## src/rtl/jtag_pkg.sv

```systemverilog
// Shared TAP definitions: exported state encoding, next-state function and the
// decoded-instruction type.
package jtag_pkg;

    typedef enum logic [3:0] {
        TapEx2Dr   = 4'h0,
        TapEx1Dr   = 4'h1,
        TapShDr    = 4'h2,
        TapPauseDr = 4'h3,
        TapSelIr   = 4'h4,
        TapUpdDr   = 4'h5,
        TapCapDr   = 4'h6,
        TapSelDr   = 4'h7,
        TapEx2Ir   = 4'h8,
        TapEx1Ir   = 4'h9,
        TapShIr    = 4'hA,
        TapPauseIr = 4'hB,
        TapRti     = 4'hC,
        TapUpdIr   = 4'hD,
        TapCapIr   = 4'hE,
        TapTlr     = 4'hF
    } tap_state_e;

    typedef enum logic [1:0] {
        Byp,
        Idc,
        Usr
    } instr_e;

    function automatic tap_state_e tap_next(input tap_state_e s, input logic tms);
        tap_state_e n;
        n = TapTlr;
        case (s)
            TapTlr:     n = tms ? TapTlr   : TapRti;
            TapRti:     n = tms ? TapSelDr : TapRti;
            TapSelDr:   n = tms ? TapSelIr : TapCapDr;
            TapSelIr:   n = tms ? TapTlr   : TapCapIr;
            TapCapDr:   n = tms ? TapEx1Dr : TapShDr;
            TapShDr:    n = tms ? TapEx1Dr : TapShDr;
            TapEx1Dr:   n = tms ? TapUpdDr : TapPauseDr;
            TapPauseDr: n = tms ? TapEx2Dr : TapPauseDr;
            TapEx2Dr:   n = tms ? TapUpdDr : TapShDr;
            TapUpdDr:   n = tms ? TapSelDr : TapRti;
            TapCapIr:   n = tms ? TapEx1Ir : TapShIr;
            TapShIr:    n = tms ? TapEx1Ir : TapShIr;
            TapEx1Ir:   n = tms ? TapUpdIr : TapPauseIr;
            TapPauseIr: n = tms ? TapEx2Ir : TapPauseIr;
            TapEx2Ir:   n = tms ? TapUpdIr : TapShIr;
            TapUpdIr:   n = tms ? TapSelDr : TapRti;
            default:    n = TapTlr;
        endcase
        return n;
    endfunction

endpackage

```

## src/rtl/jtag_tap_core_if.sv

```systemverilog
// Serial JTAG pin bundle between the pad wrapper (master) and the TAP (slave).
interface jtag_tap_core_if;

    logic tms;
    logic tdi;
    logic tdo;
    logic tdo_en;

    modport master (
        output tms,
        output tdi,
        input  tdo,
        input  tdo_en
    );

    modport slave (
        input  tms,
        input  tdi,
        output tdo,
        output tdo_en
    );

endinterface

```

## src/rtl/jtag_shift_reg.sv

```systemverilog
// Capture/shift register: parallel load on capture, LSB-first shift with tdi
// entering the MSB; holds otherwise.
module jtag_shift_reg #(
    parameter int unsigned WIDTH = 4
) (
    input  logic             clk,
    input  logic             rst_n,
    input  logic             capture,
    input  logic             shift,
    input  logic [WIDTH-1:0] capture_val,
    input  logic             tdi,
    output logic [WIDTH-1:0] value,
    output logic             tdo
);

    logic [WIDTH-1:0] sr_q, sr_d;

    always_comb begin
        sr_d = sr_q;
        if (capture) begin
            sr_d = capture_val;
        end else if (shift) begin
            for (int i = 0; i < int'(WIDTH) - 1; i++) begin
                sr_d[i] = sr_q[i+1];
            end
            sr_d[WIDTH-1] = tdi;
        end
    end

    always_ff @(posedge clk) begin
        if (!rst_n) begin
            sr_q <= '0;
        end else begin
            sr_q <= sr_d;
        end
    end

    assign value = sr_q;
    assign tdo   = sr_q[0];

endmodule

```

## src/rtl/jtag_tap_core.sv

```systemverilog
// IEEE 1149.1-style TAP: 16-state FSM, instruction register, and BYPASS /
// IDCODE / user data registers behind one serial TDI/TDO path.
module jtag_tap_core
    import jtag_pkg::*;
#(
    parameter int unsigned        IR_W       = 4,
    parameter int unsigned        USER_DR_W  = 8,
    parameter logic [31:0]        IDCODE_VAL = 32'h1234_5001,
    parameter logic [IR_W-1:0]    IR_IDCODE  = 4'b0001,
    parameter logic [IR_W-1:0]    IR_USER    = 4'b0010
) (
    input  logic                 tclk,
    input  logic                 trst,
    jtag_tap_core_if.slave       jtag,
    output logic [3:0]           state,
    output logic [IR_W-1:0]      ir,
    input  logic [USER_DR_W-1:0] user_dr_in,
    output logic [USER_DR_W-1:0] user_dr_out,
    output logic                 user_upd
);

    localparam int unsigned DR_W = (USER_DR_W > 32) ? USER_DR_W : 32;

    tap_state_e           state_q, state_d;
    logic [IR_W-1:0]      ir_q;
    logic [IR_W-1:0]      ir_sr;
    logic                 ir_tdo;
    logic [DR_W-1:0]      dr_sr_q, dr_sr_d;
    logic                 bypass_q, bypass_d;
    logic [USER_DR_W-1:0] user_dr_out_q;
    logic                 user_upd_q;
    logic                 user_upd_d;
    instr_e               dec;

    jtag_shift_reg #(
        .WIDTH (IR_W)
    ) u_ir_sr (
        .clk         (tclk),
        .rst_n       (trst),
        .capture     (state_q == TapCapIr),
        .shift       (state_q == TapShIr),
        .capture_val (IR_W'(2'b01)),
        .tdi         (jtag.tdi),
        .value       (ir_sr),
        .tdo         (ir_tdo)
    );

    // All-ones is BYPASS even if a parameter happens to alias it.
    always_comb begin
        dec = Byp;
        if (ir_q != '1) begin
            if (ir_q == IR_IDCODE) begin
                dec = Idc;
            end else if (ir_q == IR_USER) begin
                dec = Usr;
            end
        end
    end

    always_comb begin
        state_d    = tap_next(state_q, jtag.tms);
        dr_sr_d    = dr_sr_q;
        bypass_d   = bypass_q;
        user_upd_d = (state_q == TapUpdDr) && (dec == Usr);
        case (state_q)
            TapCapDr: begin
                case (dec)
                    Idc:     dr_sr_d = DR_W'(IDCODE_VAL);
                    Usr:     dr_sr_d[USER_DR_W-1:0] = user_dr_in;
                    default: bypass_d = 1'b0;
                endcase
            end
            TapShDr: begin
                case (dec)
                    Idc: begin
                        for (int i = 0; i < 31; i++) begin
                            dr_sr_d[i] = dr_sr_q[i+1];
                        end
                        dr_sr_d[31] = jtag.tdi;
                    end
                    Usr: begin
                        for (int i = 0; i < int'(USER_DR_W) - 1; i++) begin
                            dr_sr_d[i] = dr_sr_q[i+1];
                        end
                        dr_sr_d[USER_DR_W-1] = jtag.tdi;
                    end
                    default: bypass_d = jtag.tdi;
                endcase
            end
            default: ;
        endcase
    end

    always_ff @(posedge tclk) begin
        if (!trst) begin
            state_q       <= TapTlr;
            ir_q          <= IR_IDCODE;
            dr_sr_q       <= '0;
            bypass_q      <= 1'b0;
            user_dr_out_q <= '0;
            user_upd_q    <= 1'b0;
        end else begin
            state_q    <= state_d;
            dr_sr_q    <= dr_sr_d;
            bypass_q   <= bypass_d;
            user_upd_q <= user_upd_d;
            if (state_q == TapTlr) begin
                ir_q <= IR_IDCODE;
            end else if (state_q == TapUpdIr) begin
                ir_q <= ir_sr;
            end
            if (user_upd_d) begin
                user_dr_out_q <= dr_sr_q[USER_DR_W-1:0];
            end
        end
    end

    always_comb begin
        jtag.tdo = 1'b0;
        case (state_q)
            TapShIr: jtag.tdo = ir_tdo;
            TapShDr: jtag.tdo = (dec == Byp) ? bypass_q : dr_sr_q[0];
            default: ;
        endcase
    end

    assign jtag.tdo_en = (state_q == TapShDr) || (state_q == TapShIr);
    assign state       = state_q;
    assign ir          = ir_q;
    assign user_dr_out = user_dr_out_q;
    assign user_upd    = user_upd_q;

endmodule

```

## src/flat_wrapper.sv

```systemverilog
// flat-port wrapper written by rule: the top's interface ports become plain ports
module jtag_tap_core_flat import jtag_pkg::*;
#(
    parameter int unsigned        IR_W       = 4,
    parameter int unsigned        USER_DR_W  = 8,
    parameter logic [31:0]        IDCODE_VAL = 32'h1234_5001,
    parameter logic [IR_W-1:0]    IR_IDCODE  = 4'b0001,
    parameter logic [IR_W-1:0]    IR_USER    = 4'b0010
)
  (tclk, trst, state, ir, user_dr_in, user_dr_out, user_upd, jtag_tms, jtag_tdi, jtag_tdo, jtag_tdo_en);
  jtag_tap_core_if jtag_i ();
  input  logic tclk;
  input  logic trst;
  output logic [3:0] state;
  output logic [IR_W-1:0] ir;
  input  logic [USER_DR_W-1:0] user_dr_in;
  output logic [USER_DR_W-1:0] user_dr_out;
  output logic user_upd;
  input wire logic [$bits(jtag_i.tms)-1:0] jtag_tms;
  input wire logic [$bits(jtag_i.tdi)-1:0] jtag_tdi;
  output wire logic [$bits(jtag_i.tdo)-1:0] jtag_tdo;
  output wire logic [$bits(jtag_i.tdo_en)-1:0] jtag_tdo_en;
  assign jtag_i.tms = jtag_tms;
  assign jtag_i.tdi = jtag_tdi;
  assign jtag_tdo = jtag_i.tdo;
  assign jtag_tdo_en = jtag_i.tdo_en;
  jtag_tap_core #(.IR_W(IR_W), .USER_DR_W(USER_DR_W), .IDCODE_VAL(IDCODE_VAL), .IR_IDCODE(IR_IDCODE), .IR_USER(IR_USER)) u_core (.tclk(tclk), .trst(trst), .jtag(jtag_i), .state(state), .ir(ir), .user_dr_in(user_dr_in), .user_dr_out(user_dr_out), .user_upd(user_upd));
endmodule
```

## config.mk

```make
export PLATFORM = ihp-sg13g2
export DESIGN_NAME = jtag_tap_core_flat
export DESIGN_NICKNAME = d
export VERILOG_FILES = /design/src/rtl/jtag_pkg.sv /design/src/rtl/jtag_tap_core_if.sv /design/src/rtl/jtag_shift_reg.sv /design/src/rtl/jtag_tap_core.sv /design/src/flat_wrapper.sv
export SDC_FILE = /design/constraint.sdc
export NUM_CORES = 1
export LEC_CHECK = 0
export BUFFER_PORTS_ARGS = -buffer_cell sg13g2_buf_2
export CAP_MARGIN = 20
export CORE_AREA = 18 18 124 127
export CTS_BUF_LIST = sg13g2_buf_2
export DETAILED_ROUTE_END_ITERATION = 12
export DIE_AREA = 0 0 142 145
export GPL_ROUTABILITY_DRIVEN = 1
export PLACE_DENSITY = 0.66
export SETUP_SLACK_MARGIN = 0.4
export SLEW_MARGIN = 20
export SYNTH_ARGS = -nofsm -noshare
export SYNTH_HDL_FRONTEND = slang
export SYNTH_SLANG_ARGS = --single-unit
```

## constraint.sdc

```tcl
create_clock -name tclk -period 1.5 [get_ports tclk]
set_clock_uncertainty 0.1 [all_clocks]
set_input_delay 0.075 -clock tclk [delete_from_list [all_inputs] [get_ports tclk]]
set_output_delay 0.075 -clock tclk [all_outputs]
set_load 0.1 [all_outputs]
```

# [Word-level counts from Yosys, hierarchy flattened]
# Cells that the tools add are included.
[op_classes] n_reduce_logical=15 eq_ne=26 mux=28 n_bitwise=1
[ops] operator="$pmux 32 s2" count=1
[ops] operator="$mux 24" count=2
[ops] operator="$pmux 4 s12" count=1
[ops] operator="$eq 4x4->1 const B" count=8
[ops] operator="$pmux 8 s2" count=2
[ops] operator="$mux 2" count=9
[ops] operator="$eq 4x3->1 const B" count=4
[ops] operator="$eq 4x2->1 const B" count=3
[ops] operator="$mux 3" count=4
[ops] operator="$reduce_or 2->1" count=5
[ops] operator="$reduce_and 3->1" count=3
[ops] operator="$eq 4x1->1 const B" count=2
[ops] operator="$mux 1" count=6
[ops] operator="$ne 2x2->1 const B" count=3
[ops] operator="$logic_not 4->1" count=1
[ops] operator="$mux 4" count=1
[ops] operator="$ne 4x4->1 const B" count=1
[ops] operator="$pmux 1 s2" count=2
[ops] operator="$reduce_bool 2->1" count=2
[ops] operator="$ne 3x1->1 const B" count=1
[ops] operator="$ne 3x2->1 const B" count=1
[ops] operator="$reduce_or 3->1" count=1
[ops] operator="$eq 2x1->1 const B" count=1
[ops] operator="$eq 2x2->1 const B" count=1
[ops] operator="5 further kinds" count=5
[word_totals] in_bits=12 out_inout_bits=19 elab_cells=79 register_bits=54

# [Longest topological paths before layout]
# Gate-level depths: netlist (run 1).
[logic_depth] ltp_word=8 ltp_mapped=8 ltp_nobuf=5

# [Hierarchy]
# Synthesis (run 1) repeated with hierarchy kept, for this count alone.
[unflattened] cells_unflattened=292 hier_area_um2=4835.1
[by_module_without_submodules] mod="jtag_tap_core" area_per_inst_um2=4468.6 cells_each=269 n_inst=1 seq_area_each_um2=2449.4
[by_module_without_submodules] mod="jtag_shift_reg" area_per_inst_um2=366.5 cells_each=23 n_inst=1 seq_area_each_um2=196.0

# [Least setup slack after synthesis (run 1)]
# No wires, ideal clock.
[synth_path] path_type="reg2out" from="register u_core.state_q[3] (netlist: u_core.state[3])" to="output port jtag_tdo" setup_slack_ns=-0.369 stages_incl_launch_ff=7 t_required_ns=1.325 path_buffers=2 t_arrival_ns=1.694 cell_sequence="dfrbpq_1 -> buf_1 -> nand3b_1 -> buf_1 -> inv_1 -> a22oi_1 -> nor2_1"
[synth_via] elab_chain_cells=2 elab_cells_between_ends=3 cone_classes="2 x eq/ne; 1 x mux"
[synth_lines] item="start: declaration" line="jtag_tap_core.sv:24" text="tap_state_e state_q, state_d;"
[synth_lines] item="start signal: assignment" line="jtag_tap_core.sv:96" text="state_q <= TapTlr;"
[synth_lines] item="start signal: assignment" line="jtag_tap_core.sv:103" text="state_q <= state_d;"
[synth_lines] item="$eq 4x2->1 or $eq 4x4->1 (tied branches)" line="jtag_tap_core.sv:120" text="case (state_q)"
[synth_lines] item="$pmux 1 s2 *" line="jtag_tap_core.sv:120"
[synth_lines] item="end: declaration" line="flat_wrapper.sv:21" text="output wire logic [$bits(jtag_i.tdo)-1:0] jtag_tdo;"
# Mark *: on every way between the ends. The rest lies on a longest branch, timed or not.

# [Worst setup path in the final report (run 1)]
[layout_path] from="register u_core.ir_q[0] (netlist: u_core.ir[0])" to="output port jtag_tdo"
[layout_via] elab_chain_cells=7 elab_cells_between_ends=9 cone_classes="3 x eq/ne; 5 x mux; 1 x reduce/logical"
[layout_lines] item="start: declaration" line="jtag_tap_core.sv:25" text="logic [IR_W-1:0] ir_q;"
[layout_lines] item="start signal: assignment" line="jtag_tap_core.sv:110" text="ir_q <= ir_sr;"
[layout_lines] item="$eq 4x2->1" line="jtag_tap_core.sv:54" text="end else if (ir_q == IR_USER) begin"
[layout_lines] item="$mux 2" line="jtag_tap_core.sv:54"
[layout_lines] item="$mux 2" line="jtag_tap_core.sv:52" text="if (ir_q == IR_IDCODE) begin"
[layout_lines] item="$mux 2 *" line="jtag_tap_core.sv:51" text="if (ir_q != '1) begin"
[layout_lines] item="$logic_not 2->1 *" line="jtag_tap_core.sv:122" text="TapShDr: jtag.tdo = (dec == Byp) ? bypass_q : dr_sr_q[0];"
[layout_lines] item="$mux 1 *" line="jtag_tap_core.sv:122"
[layout_lines] item="$pmux 1 s2 *" line="jtag_tap_core.sv:120"
# Marks and branches as above.

==> results of run 1 <==
[worst max-delay path: stages, from the launching register on]
cell	delay (ps)
sg13g2_dfrbpq_2	220
sg13g2_nand2b_1	90
sg13g2_a21o_1	130
sg13g2_mux2_1	180
sg13g2_a22oi_1	100
sg13g2_nor2_2	60
sg13g2_buf_8	120
[cell families (layout without fill, tap and decap cells)]
| logic type | Yosys count | count (layout) | synth area share, % |
|---|---|---|---|
| simple gates | 108 | 108 | 20.1 |
| flops | 54 | 54 | 55.2 |
| mux | 11 | 11 | 4.17 |
| buf+inv | 47 | 141 | 8.29 |
| other cells | 1 | 54 | 0.151 |
| compound gates | 61 | 61 | 12.0 |
[cell type report]
cell class | instances | share of cell area [%]
Clock inverter | 2 | 0.163
Sequential cell | 54 | 39.8
Multi-Input combinational cell | 180 | 30.6
Tie cell | 54 | 5.86
Clock buffer | 14 | 1.90
Timing Repair Buffer | 100 | 19.7
Inverter | 25 | 2.03
[what timing repair did]
item                                    in CTS  in global routing
endpoints found under the hold margin       13                  0
hold buffers                                 9                  0
setup buffers                               20                 11
pin swaps                                    5                 15
gates resized for setup                     42                 52
endpoints found under the setup margin      47                 50
[metal layers]
layer | vias up | track usage, % | wire, µm
Metal1 | 1226 | - | -
Metal4 | 4 | 0.264 | 296
Metal3 | 62 | 8.24 | 3410
Metal2 | 972 | 14.3 | 4860
Metal5 | - | 0 | 5
[cell usage in the layout (no fill, tap or decap)]
| cell type | synthesis | layout |
|---|---|---|
| sg13g2_nor2b_1 | 2 | 2 |
| sg13g2_o21ai_1 | 15 | 15 |
| sg13g2_nand3_1 | 2 | 2 |
| sg13g2_dfrbpq_2 | 0 | 8 |
| sg13g2_a21oi_2 | 1 | 11 |
| sg13g2_or2_1 | 3 | 3 |
| sg13g2_nor2_2 | 2 | 9 |
| sg13g2_nand4_1 | 1 | 1 |
| sg13g2_dlygate4sd3_1 | 0 | 9 |
| sg13g2_a21o_1 | 1 | 1 |
| sg13g2_a21oi_1 | 36 | 26 |
| sg13g2_or3_1 | 1 | 1 |
| sg13g2_buf_2 | 0 | 53 |
| sg13g2_buf_16 | 0 | 6 |
| sg13g2_nor3_2 | 0 | 31 |
| sg13g2_buf_1 | 13 | 31 |
| sg13g2_nor3_1 | 38 | 7 |
| sg13g2_mux2_1 | 11 | 11 |
| sg13g2_a22oi_1 | 8 | 8 |
| sg13g2_tiehi | 1 | 54 |
| sg13g2_or4_1 | 2 | 2 |
| sg13g2_nand2b_1 | 3 | 3 |
| sg13g2_and2_1 | 14 | 14 |
| sg13g2_nor2b_2 | 1 | 1 |
| sg13g2_dfrbpq_1 | 54 | 46 |
| sg13g2_nor2_1 | 29 | 22 |
| sg13g2_nand2_1 | 6 | 5 |
| sg13g2_nor4_2 | 1 | 1 |
| sg13g2_inv_1 | 25 | 27 |
| sg13g2_nand2_2 | 0 | 1 |
| sg13g2_buf_8 | 4 | 11 |
| sg13g2_nand2b_2 | 1 | 1 |
| sg13g2_buf_4 | 5 | 4 |
| sg13g2_nand3b_1 | 2 | 2 |
[registers in the layout, indices dropped and copies added, names as in the netlist]
register,flops
u_core.bypass_q,1
u_core.dr_sr_q,32
u_core.ir,4
u_core.state,4
u_core.u_ir_sr.value,4
u_core.user_dr_out,8
u_core.user_upd,1
[how the worst min path moves through the flow]
stage,depth (start not counted),to,startpoint
floorplan,2,u_core.dr_sr_q[0]$_SDFFE_PN0P_,trst
global placement,2,u_core.dr_sr_q[8]$_SDFFE_PN0P_,u_core.dr_sr_q[8]$_SDFFE_PN0P_
detailed placement,2,u_core.dr_sr_q[9]$_SDFFE_PN0P_,u_core.dr_sr_q[9]$_SDFFE_PN0P_
CTS,3,u_core.dr_sr_q[8]$_SDFFE_PN0P_,trst
global route,3,u_core.user_upd$_SDFF_PN0_,trst
finish,3,u_core.user_upd$_SDFF_PN0_,trst
[power by group]
group	switching [µW]	internal, µW	total (µW)
logic	197	129	326
registers	16.2	1950	1960
clock network	313	187	500
[per-stage QoR]
step | setup slack, ps | hold WS (ps) | total power, µW | utilization [%] | instances
global placement | 177 | 192 | 2230 | 49.2 | 373
CTS | 136 | 0.434 | 2760 | 55.5 | 418
finish | 144 | 11.7 | 2790 | 59.9 | 429
floorplan | 135 | 83.9 | 2190 | - | 335
detailed placement | 178 | 197 | 2230 | 49.2 | 373
global route | 8.69 | 1.40 | 2890 | 59.9 | 429
==> results.py, run 1 <==
metrics = {
    "run_status": {
        "status": "complete, no violations",
    },
    "clock_tree": {
        "clock_tree.htree_level_count": 3,
        "clkSlewWorstSetupHoldPaths_ps": 90,
        "cts_tree": "built",
        "cts_num_sinks": 54,
        "numCtsBuffers": 9,
        "clock_latency_late_sink_ps": 270,
        "clockRootBuffer": "sg13g2_buf_2",
        "max_buffers_root_to_sink": 2,
    },
    "drt": {
        "final_antenna_net_count": 0,
        "totalWireLength_um": 8570,
        "dr.first_iter.drc_count": 138,
        "viasPerCell": 5.28,
        "via_count": 2264,
        "drc": 0,
        "firstDrtPassIters": 4,
        "post_drt_wl_per_cell_um": 20.0,
    },
    "critical_path": {
        "critical_path.max_fanout": 4,
        "regToRegEndpoint": "u_core.dr_sr_q[10]$_SDFFE_PN0P_",
        "crit_start": "u_core.ir[0]$_SDFFE_PP1P_",
        "crit_type": "reg -> out",
        "critPathCapture": "jtag_tdo",
        "crit_arrival_ps": 1180,
        "regToRegStartpoint": "u_core.ir[1]$_SDFFE_PP0P_",
        "cp-end-kind": "output pin",
        "setup_slack_of_the_worst_register_to_register_path_ps": 170,
        "critPathLaunchType": "register",
        "reg2reg_path_depth": 9,
        "worst_ep_required_time_ps": 1320,
    },
    "logic_synthesis": {
        "yosys.cell_count.top_type": "sg13g2_dfrbpq_1",
        "syn-instance-count": 282,
        "register_bit_total_from_synthesis": 54,
        "synth_area_per_cell_um2": 17.0,
        "yosysUniqueCellTypes": 28,
        "netlist_top_cells_area": "sg13g2_dfrbpq_1 55%, sg13g2_nor3_1 7.2%, sg13g2_a21oi_1 6.8%, sg13g2_nor2_1 4.4%, sg13g2_mux2_1 4.2%",
        "largest_area_contributor_in_the_synthesized_netlist": "sg13g2_dfrbpq_1",
        "synth_commonest_cells": "54 x sg13g2_dfrbpq_1, 38 x sg13g2_nor3_1, 36 x sg13g2_a21oi_1, 29 x sg13g2_nor2_1, 25 x sg13g2_inv_1",
        "synthFlopType": "sg13g2_dfrbpq_1",
        "yosysTopAreaCellShare_pct": 55.2,
        "synth_sequential_area_ratio_pct": 55.2,
        "mappedNetlistArea_um2": 4790,
        "ys.warnings.count": 1,
    },
    "global_routing": {
        "first_global_vias": 2216,
        "overflow": 0,
        "first_pass_grt_wire_length_um": 13100,
        "largest_net_degree_at_the_start_of_global_routing": 9,
        "grt_antenna_before_repair": 0,
        "grtUsageTotal_pct": 5.53,
    },
    "placement": {
        "placedInstanceArea_um2": 5500,
        "dpl.hpwl_um": 5590,
        "count_of_buffers_from_port_buffering": 30,
        "gp_congestion": 0.436,
    },
    "floorplan": {
        "dieArea_um2": 20600,
        "die_h_um": 145,
        "taps": 0,
        "io-pin-count": 31,
        "placeableCoreArea_um2": 11200,
        "floorplan.initialDensity_pct": 42.9,
        "die_w_um": 142,
        "fp-row-count": 28,
    },
    "timing": {
        "report.final.setup_viol": 0,
        "drv_slew": 0,
        "slew_headroom_pct": 90.3,
        "tns_ps": 0,
        "timing_hold_violations_final": 0,
        "max_fanout_violation_count": 0,
        "finalCriticalPeriod_ps": 1360,
        "final_min_period_over_clock_period_pct": 90.4,
        "worstMarginPinSlew_ps": 244,
        "rsz0062_at_grt": "yes",
        "achievable_frequency_ghz": 0.737,
    },
    "layout": {
        "fraction_of_layout_cells_with_a_size_suffix_above_1_pct": 31.9,
        "finish.net_count": 436,
        "seqCellArea_um2": 2660,
        "multi_input_area_um2": 2050,
        "finalInstanceArea_um2": 6690,
        "area_growth_pct": 39.6,
        "fillCellCount": 601,
        "insertedDiodeCount": 0,
    },
    "min_path": {
        "timing.hold.worst.class": "in -> reg",
    },
    "power_and_ir_drop": {
        "ir_worst_vdd_v": 0.00363,
        "power.leakage_uw": 0.321,
        "pwr_density_cell_nw_per_um2": 417,
    },
    "job": {
        "drv_cap": 0,
    },
}
(Power assumes the default switching activity.)
==> run 2: changes to the inputs <==
Settings changed: CELL_PAD_IN_SITES_DETAIL_PLACEMENT set to 1, CELL_PAD_IN_SITES_GLOBAL_PLACEMENT set to 1, PLACE_DENSITY 0.66 to 0.79.
==> results.py, run 2 (same netlist as run 1, synthesis figures left out) <==
metrics = {
    "critical_path": {
        "cp-end-kind": "output pin",
        "regToRegStartpoint": "u_core.ir[3]$_SDFFE_PP0P_",
        "crit_arrival_ps": 1250,
        "cp_top_family": "simple AND/OR/NAND/NOR gates",
        "worstPathBufferInverterCount": 1,
        "slowest_delay_ps": 220,
        "worst_ep_required_time_ps": 1320,
        "critPathLaunchType": "register",
        "crit_type": "reg -> out",
        "regToRegEndpoint": "u_core.dr_sr_q[9]$_SDFFE_PN0P_",
        "reg2reg_path_depth": 9,
        "critical_path.slowest_cell": "sg13g2_dfrbpq_2",
        "critical_path.max_fanout": 2,
        "setup_slack_of_the_worst_register_to_register_path_ps": 70,
        "crit_path_cell_trace": "or2_1 > a21o_1 > mux2_1 > a22oi_1 > nor2_2 > buf_8",
    },
    "timing": {
        "rsz0062_at_grt": "yes",
        "finalCriticalPeriod_ps": 1430,
        "report.final.setup_viol": 0,
        "max_fanout_violation_count": 0,
        "final_min_period_over_clock_period_pct": 95.3,
        "drv_slew": 0,
        "whs_ps": 16.1,
        "slew_headroom_pct": 89.8,
        "worstMarginPinSlew_ps": 255,
        "setup_ws_ps": 70.9,
        "timing_hold_violations_final": 0,
        "achievable_frequency_ghz": 0.700,
    },
    "power_and_ir_drop": {
        "ir_worst_vdd_v": 0.00451,
        "pwr_density_cell_nw_per_um2": 411,
        "p_seq_share_pct": 68.0,
        "switching_share_pct": 20.6,
        "post-layout-total-power_uw": 2880,
        "power.switching_uw": 594,
        "comb_power_share_pct": 13.5,
        "internal-power_uw": 2290,
        "power.leakage_uw": 0.264,
        "clock_power_share_pct": 18.5,
    },
    "floorplan": {
        "floorplan.initialDensity_pct": 42.9,
        "dieArea_um2": 20600,
        "die_w_um": 142,
        "die_h_um": 145,
        "placeableCoreArea_um2": 11200,
        "io-pin-count": 31,
        "taps": 0,
        "fp-row-count": 28,
    },
    "drt": {
        "totalWireLength_um": 12100,
        "viasPerCell": 5.77,
        "via_count": 2539,
        "firstDrtPassIters": 4,
        "post_drt_wl_per_cell_um": 27.5,
        "metal3WireLength_um": 4190,
        "metal4WireLength_um": 618,
        "drc": 0,
        "final_antenna_net_count": 0,
        "dr.first_iter.drc_count": 239,
        "top_signal_layer_used": "Metal5",
        "metal2Wirelength_um": 7290,
    },
    "clock_tree": {
        "clock_latency_late_sink_ps": 290,
        "cts_num_sinks": 54,
        "clock_tree.htree_level_count": 3,
        "clkSlewWorstSetupHoldPaths_ps": 110,
        "clockRootBuffer": "sg13g2_buf_2",
        "cts_tree": "built",
        "numCtsBuffers": 9,
        "max_buffers_root_to_sink": 2,
    },
    "global_routing": {
        "overflow": 0,
        "grt_antenna_before_repair": 0,
        "grtUsageTotal_pct": 6.84,
        "first_pass_grt_wire_length_um": 15700,
        "largest_net_degree_at_the_start_of_global_routing": 9,
        "first_global_vias": 2364,
    },
    "layout": {
        "layout.cells.most_common_list": "54 x sg13g2_tiehi, 48 x sg13g2_buf_2, 46 x sg13g2_dfrbpq_1",
        "registers.top_by_ff_count": "u_core.dr_sr_q",
        "fin_cells": 440,
        "largest_register_ff_count": 32,
        "finalCoreUtilization_pct": 62.7,
        "layout.cells.most_common": "sg13g2_tiehi",
        "fraction_of_layout_cells_with_a_size_suffix_above_1_pct": 34.8,
        "finish.net_count": 447,
        "area_growth_pct": 46.3,
        "insertedDiodeCount": 0,
    },
    "placement": {
        "gp_congestion": 0.436,
        "numPlacedInstances": 371,
        "count_of_buffers_from_port_buffering": 30,
        "pre_cts_ws_ps": 201,
        "dpl.hpwl_um": 6590,
    },
    "run_status": {
        "status": "complete, no violations",
    },
    "min_path": {
        "timing.hold.worst.class": "in -> reg",
        "worst_hold_startpoint": "user_dr_in[0]",
        "whs_path_depth": 4,
        "worstHoldEndpoint": "u_core.dr_sr_q[0]$_SDFFE_PN0P_",
    },
    "job": {
        "drv_cap": 0,
    },
}
## run 2: changes by cell type in the layout (fill, tap and decap cells not counted), moves of 5 or more
cell,delta
sg13g2_buf_2,-5
sg13g2_a21oi_2,+7
sg13g2_a21oi_1,-7
sg13g2_buf_1,+6
sg13g2_buf_8,+9
## run 2: what timing repair did
item,in CTS,in global routing
pin swaps,14,21
hold endpoints to repair,17,0
hold buffers,10,0
resized for setup,75,46
setup endpoints to repair,53,57
setup buffers,24,19
## run 2: worst min-delay path, cell delays in order
cell,delay (ps)
sg13g2_buf_2,60
sg13g2_or3_1,140
sg13g2_nand4_1,60
sg13g2_o21ai_1,50
## run 2: how the worst max path moves through the flow
| stage | end | from | cells past startpoint |
|---|---|---|---|
| floorplan | u_core.dr_sr_q[31]$_SDFFE_PN0P_ | u_core.state[0]$_SDFF_PN1_ | 8 |
| global placement | u_core.user_dr_out[7]$_SDFFE_PN0P_ | u_core.ir[2]$_SDFFE_PP0P_ | 6 |
| detailed placement | u_core.user_dr_out[4]$_SDFFE_PN0P_ | u_core.ir[2]$_SDFFE_PP0P_ | 6 |
| CTS | jtag_tdo | u_core.ir[1]$_SDFFE_PP0P_ | 6 |
| global route | jtag_tdo | u_core.ir[0]$_SDFFE_PP1P_ | 6 |
| finish | jtag_tdo | u_core.ir[3]$_SDFFE_PP0P_ | 6 |
## run 2: power by group through the flow
stage	registers (µW)	logic (µW)	clock network, µW
finish	1960	388	535
global route	1960	415	615
CTS	1960	321	534
detailed placement	2010	229	0
global placement	2010	226	0
floorplan	2050	139	0
## run 2: final cells by class
class                   instances  area (µm²)
fillers                       695        4160
flip-flops and latches         54        2660
multi-input cells             180        2110
repair buffers                111        1570
tie cells                      54         392
inverters                      25         136
clock buffers                  14         127
clock inverters                 2        10.9
## run 2: per-layer routing
layer | up-vias | track usage [%]
Metal5 | - | 0
Metal3 | 96 | 9.06
Metal1 | 1251 | -
Metal4 | 2 | 0
Metal2 | 1190 | 19.4
## run 2: per-stage QoR
| step | instance area (µm²) | setup TNS (ps) |
|---|---|---|
| floorplan | 5280 | 0 |
| global placement | 5490 | 0 |
| detailed placement | 5490 | 0 |
| CTS | 6470 | 0 |
| global route | 7010 | -41.9 |
| finish | 7010 | 0 |
==> run 3: changes to the inputs <==
Settings changed: REMOVE_ABC_BUFFERS set to 1.
==> results.py, run 3 (same netlist as run 1, synthesis figures left out) <==
metrics = {
    "run_status": {
        "status": "complete, no violations",
    },
    "drt": {
        "final_antenna_net_count": 0,
        "via_count": 2277,
        "dr.first_iter.drc_count": 144,
        "top_signal_layer_used": "Metal4",
        "viasPerCell": 5.31,
        "drc": 0,
        "metal3WireLength_um": 3760,
        "metal2Wirelength_um": 6060,
        "firstDrtPassIters": 4,
        "metal4WireLength_um": 170,
        "totalWireLength_um": 9990,
        "post_drt_wl_per_cell_um": 23.3,
    },
    "placement": {
        "count_of_buffers_from_port_buffering": 30,
        "pre_cts_ws_ps": 104,
        "dpl.hpwl_um": 6680,
        "gp_congestion": 0.438,
        "placedInstanceArea_um2": 5430,
    },
    "global_routing": {
        "overflow": 0,
        "grtUsageTotal_pct": 6.69,
        "grt_antenna_before_repair": 0,
        "first_pass_grt_wire_length_um": 15500,
        "largest_net_degree_at_the_start_of_global_routing": 9,
        "first_global_vias": 2396,
    },
    "clock_tree": {
        "cts_num_sinks": 54,
        "numCtsBuffers": 9,
        "max_buffers_root_to_sink": 2,
        "clockRootBuffer": "sg13g2_buf_2",
        "clock_latency_late_sink_ps": 280,
        "clock_tree.htree_level_count": 3,
        "clkSlewWorstSetupHoldPaths_ps": 80,
        "cts_tree": "built",
    },
    "floorplan": {
        "taps": 0,
        "die_h_um": 145,
        "placeableCoreArea_um2": 11200,
        "die_w_um": 142,
        "fp-row-count": 28,
        "dieArea_um2": 20600,
        "floorplan.initialDensity_pct": 42.9,
        "io-pin-count": 31,
    },
    "power_and_ir_drop": {
        "ir_worst_vdd_v": 0.00317,
        "power.leakage_uw": 0.278,
        "pwr_density_cell_nw_per_um2": 409,
        "post-layout-total-power_uw": 2720,
    },
    "timing": {
        "tns_ps": 0,
        "final_min_period_over_clock_period_pct": 91.2,
        "max_fanout_violation_count": 0,
        "report.final.setup_viol": 0,
        "drv_slew": 0,
        "timing_hold_violations_final": 0,
        "achievable_frequency_ghz": 0.731,
        "rsz0062_at_grt": "yes",
        "setup_ws_ps": 131,
        "worstMarginPinSlew_ps": 251,
        "finalCriticalPeriod_ps": 1370,
        "slew_headroom_pct": 90.0,
    },
    "layout": {
        "multi_input_area_um2": 2020,
        "finalCoreUtilization_pct": 59.5,
        "area_growth_pct": 38.9,
        "registers.top_by_ff_count": "u_core.dr_sr_q",
        "finalInstanceArea_um2": 6660,
        "fraction_of_layout_cells_with_a_size_suffix_above_1_pct": 28.4,
        "layout.cells.most_common_list": "54 x sg13g2_tiehi, 48 x sg13g2_dfrbpq_1, 43 x sg13g2_buf_2",
        "largest_register_ff_count": 32,
        "seqCellArea_um2": 2660,
        "fillCellCount": 727,
        "layout.cells.most_common": "sg13g2_tiehi",
        "insertedDiodeCount": 0,
        "finish.net_count": 441,
    },
    "critical_path": {
        "critical_path.max_fanout": 5,
        "slowest_delay_ps": 270,
        "worst_ep_required_time_ps": 1560,
        "crit_arrival_ps": 1430,
        "reg2reg_path_depth": 8,
        "cp-end-kind": "register",
        "crit_type": "reg -> reg",
        "cp.depth": 8,
        "critical_path.slowest_cell": "sg13g2_or4_1",
        "critPathLaunchType": "register",
        "crit_path_cell_trace": "nand2b_2 > or4_1 > buf_1 > buf_2 > buf_8 > nor3_2 > a21oi_2 > nor2_1",
        "worstPathBufferInverterCount": 3,
        "cp_top_family": "simple AND/OR/NAND/NOR gates",
    },
    "min_path": {
        "whs_path_depth": 4,
        "timing.hold.worst.class": "in -> reg",
    },
    "job": {
        "drv_cap": 0,
    },
}
-- run 3: repair_timing --
action / in CTS / in global routing
setup buffers: 21 / 12
resized for setup: 84 / 26
endpoints found under the hold margin: 15 / 0
hold buffers: 10 / 0
endpoints found under the setup margin: 46 / 55
pin swaps: 13 / 22
-- run 3: final timing paths --
kind	to	start	slack, ps
setup / recovery	u_core.dr_sr_q[30]$_SDFFE_PN0P_	u_core.state[0]$_SDFF_PN1_	130
hold / removal	u_core.dr_sr_q[0]$_SDFFE_PN0P_	user_dr_in[0]	50
setup reg to reg	u_core.dr_sr_q[30]$_SDFFE_PN0P_	u_core.state[0]$_SDFF_PN1_	130
hold reg to reg	u_core.u_ir_sr.value[2]$_SDFFE_PP0P_	u_core.u_ir_sr.value[2]$_SDFFE_PP0P_	220
-- run 3: worst reg2reg max path: cells and delay by family (launching register included) --
family                 cells  stage delay (ps)
flip-flops                 1              230
AO/OA/AOI/OAI              1               60
AND/OR/NAND/NOR            4              610
buffers and inverters      3              270
-- run 3: through the flow --
stage,cells,hold WS [ps]
finish,429,54.1
detailed placement,375,202
CTS,417,48.1
global placement,375,192
global route,429,24.3
floorplan,313,40.4
-- run 3: power by group --
| part | switching, µW | internal, µW | total [µW] |
|---|---|---|---|
| Sequential | 14.3 | 1950 | 1960 |
| Clock | 307 | 124 | 431 |
| Combinational | 204 | 128 | 332 |
-- run 3: final cells by class --
cell class,instances,share of cell area (%)
flip-flops and latches,54,39.9
clock buffers,9,1.23
clock inverters,2,0.164
repair buffers,105,20.4
tie cells,54,5.89
inverters,25,2.04
multi-input cells,180,30.4
-- run 3: routing by layer --
| layer | vias up | track usage (%) |
|---|---|---|
| Metal5 | - | 0 |
| Metal4 | 0 | 0.0879 |
| Metal3 | 31 | 9.22 |
| Metal2 | 1018 | 18.4 |
| Metal1 | 1228 | - |
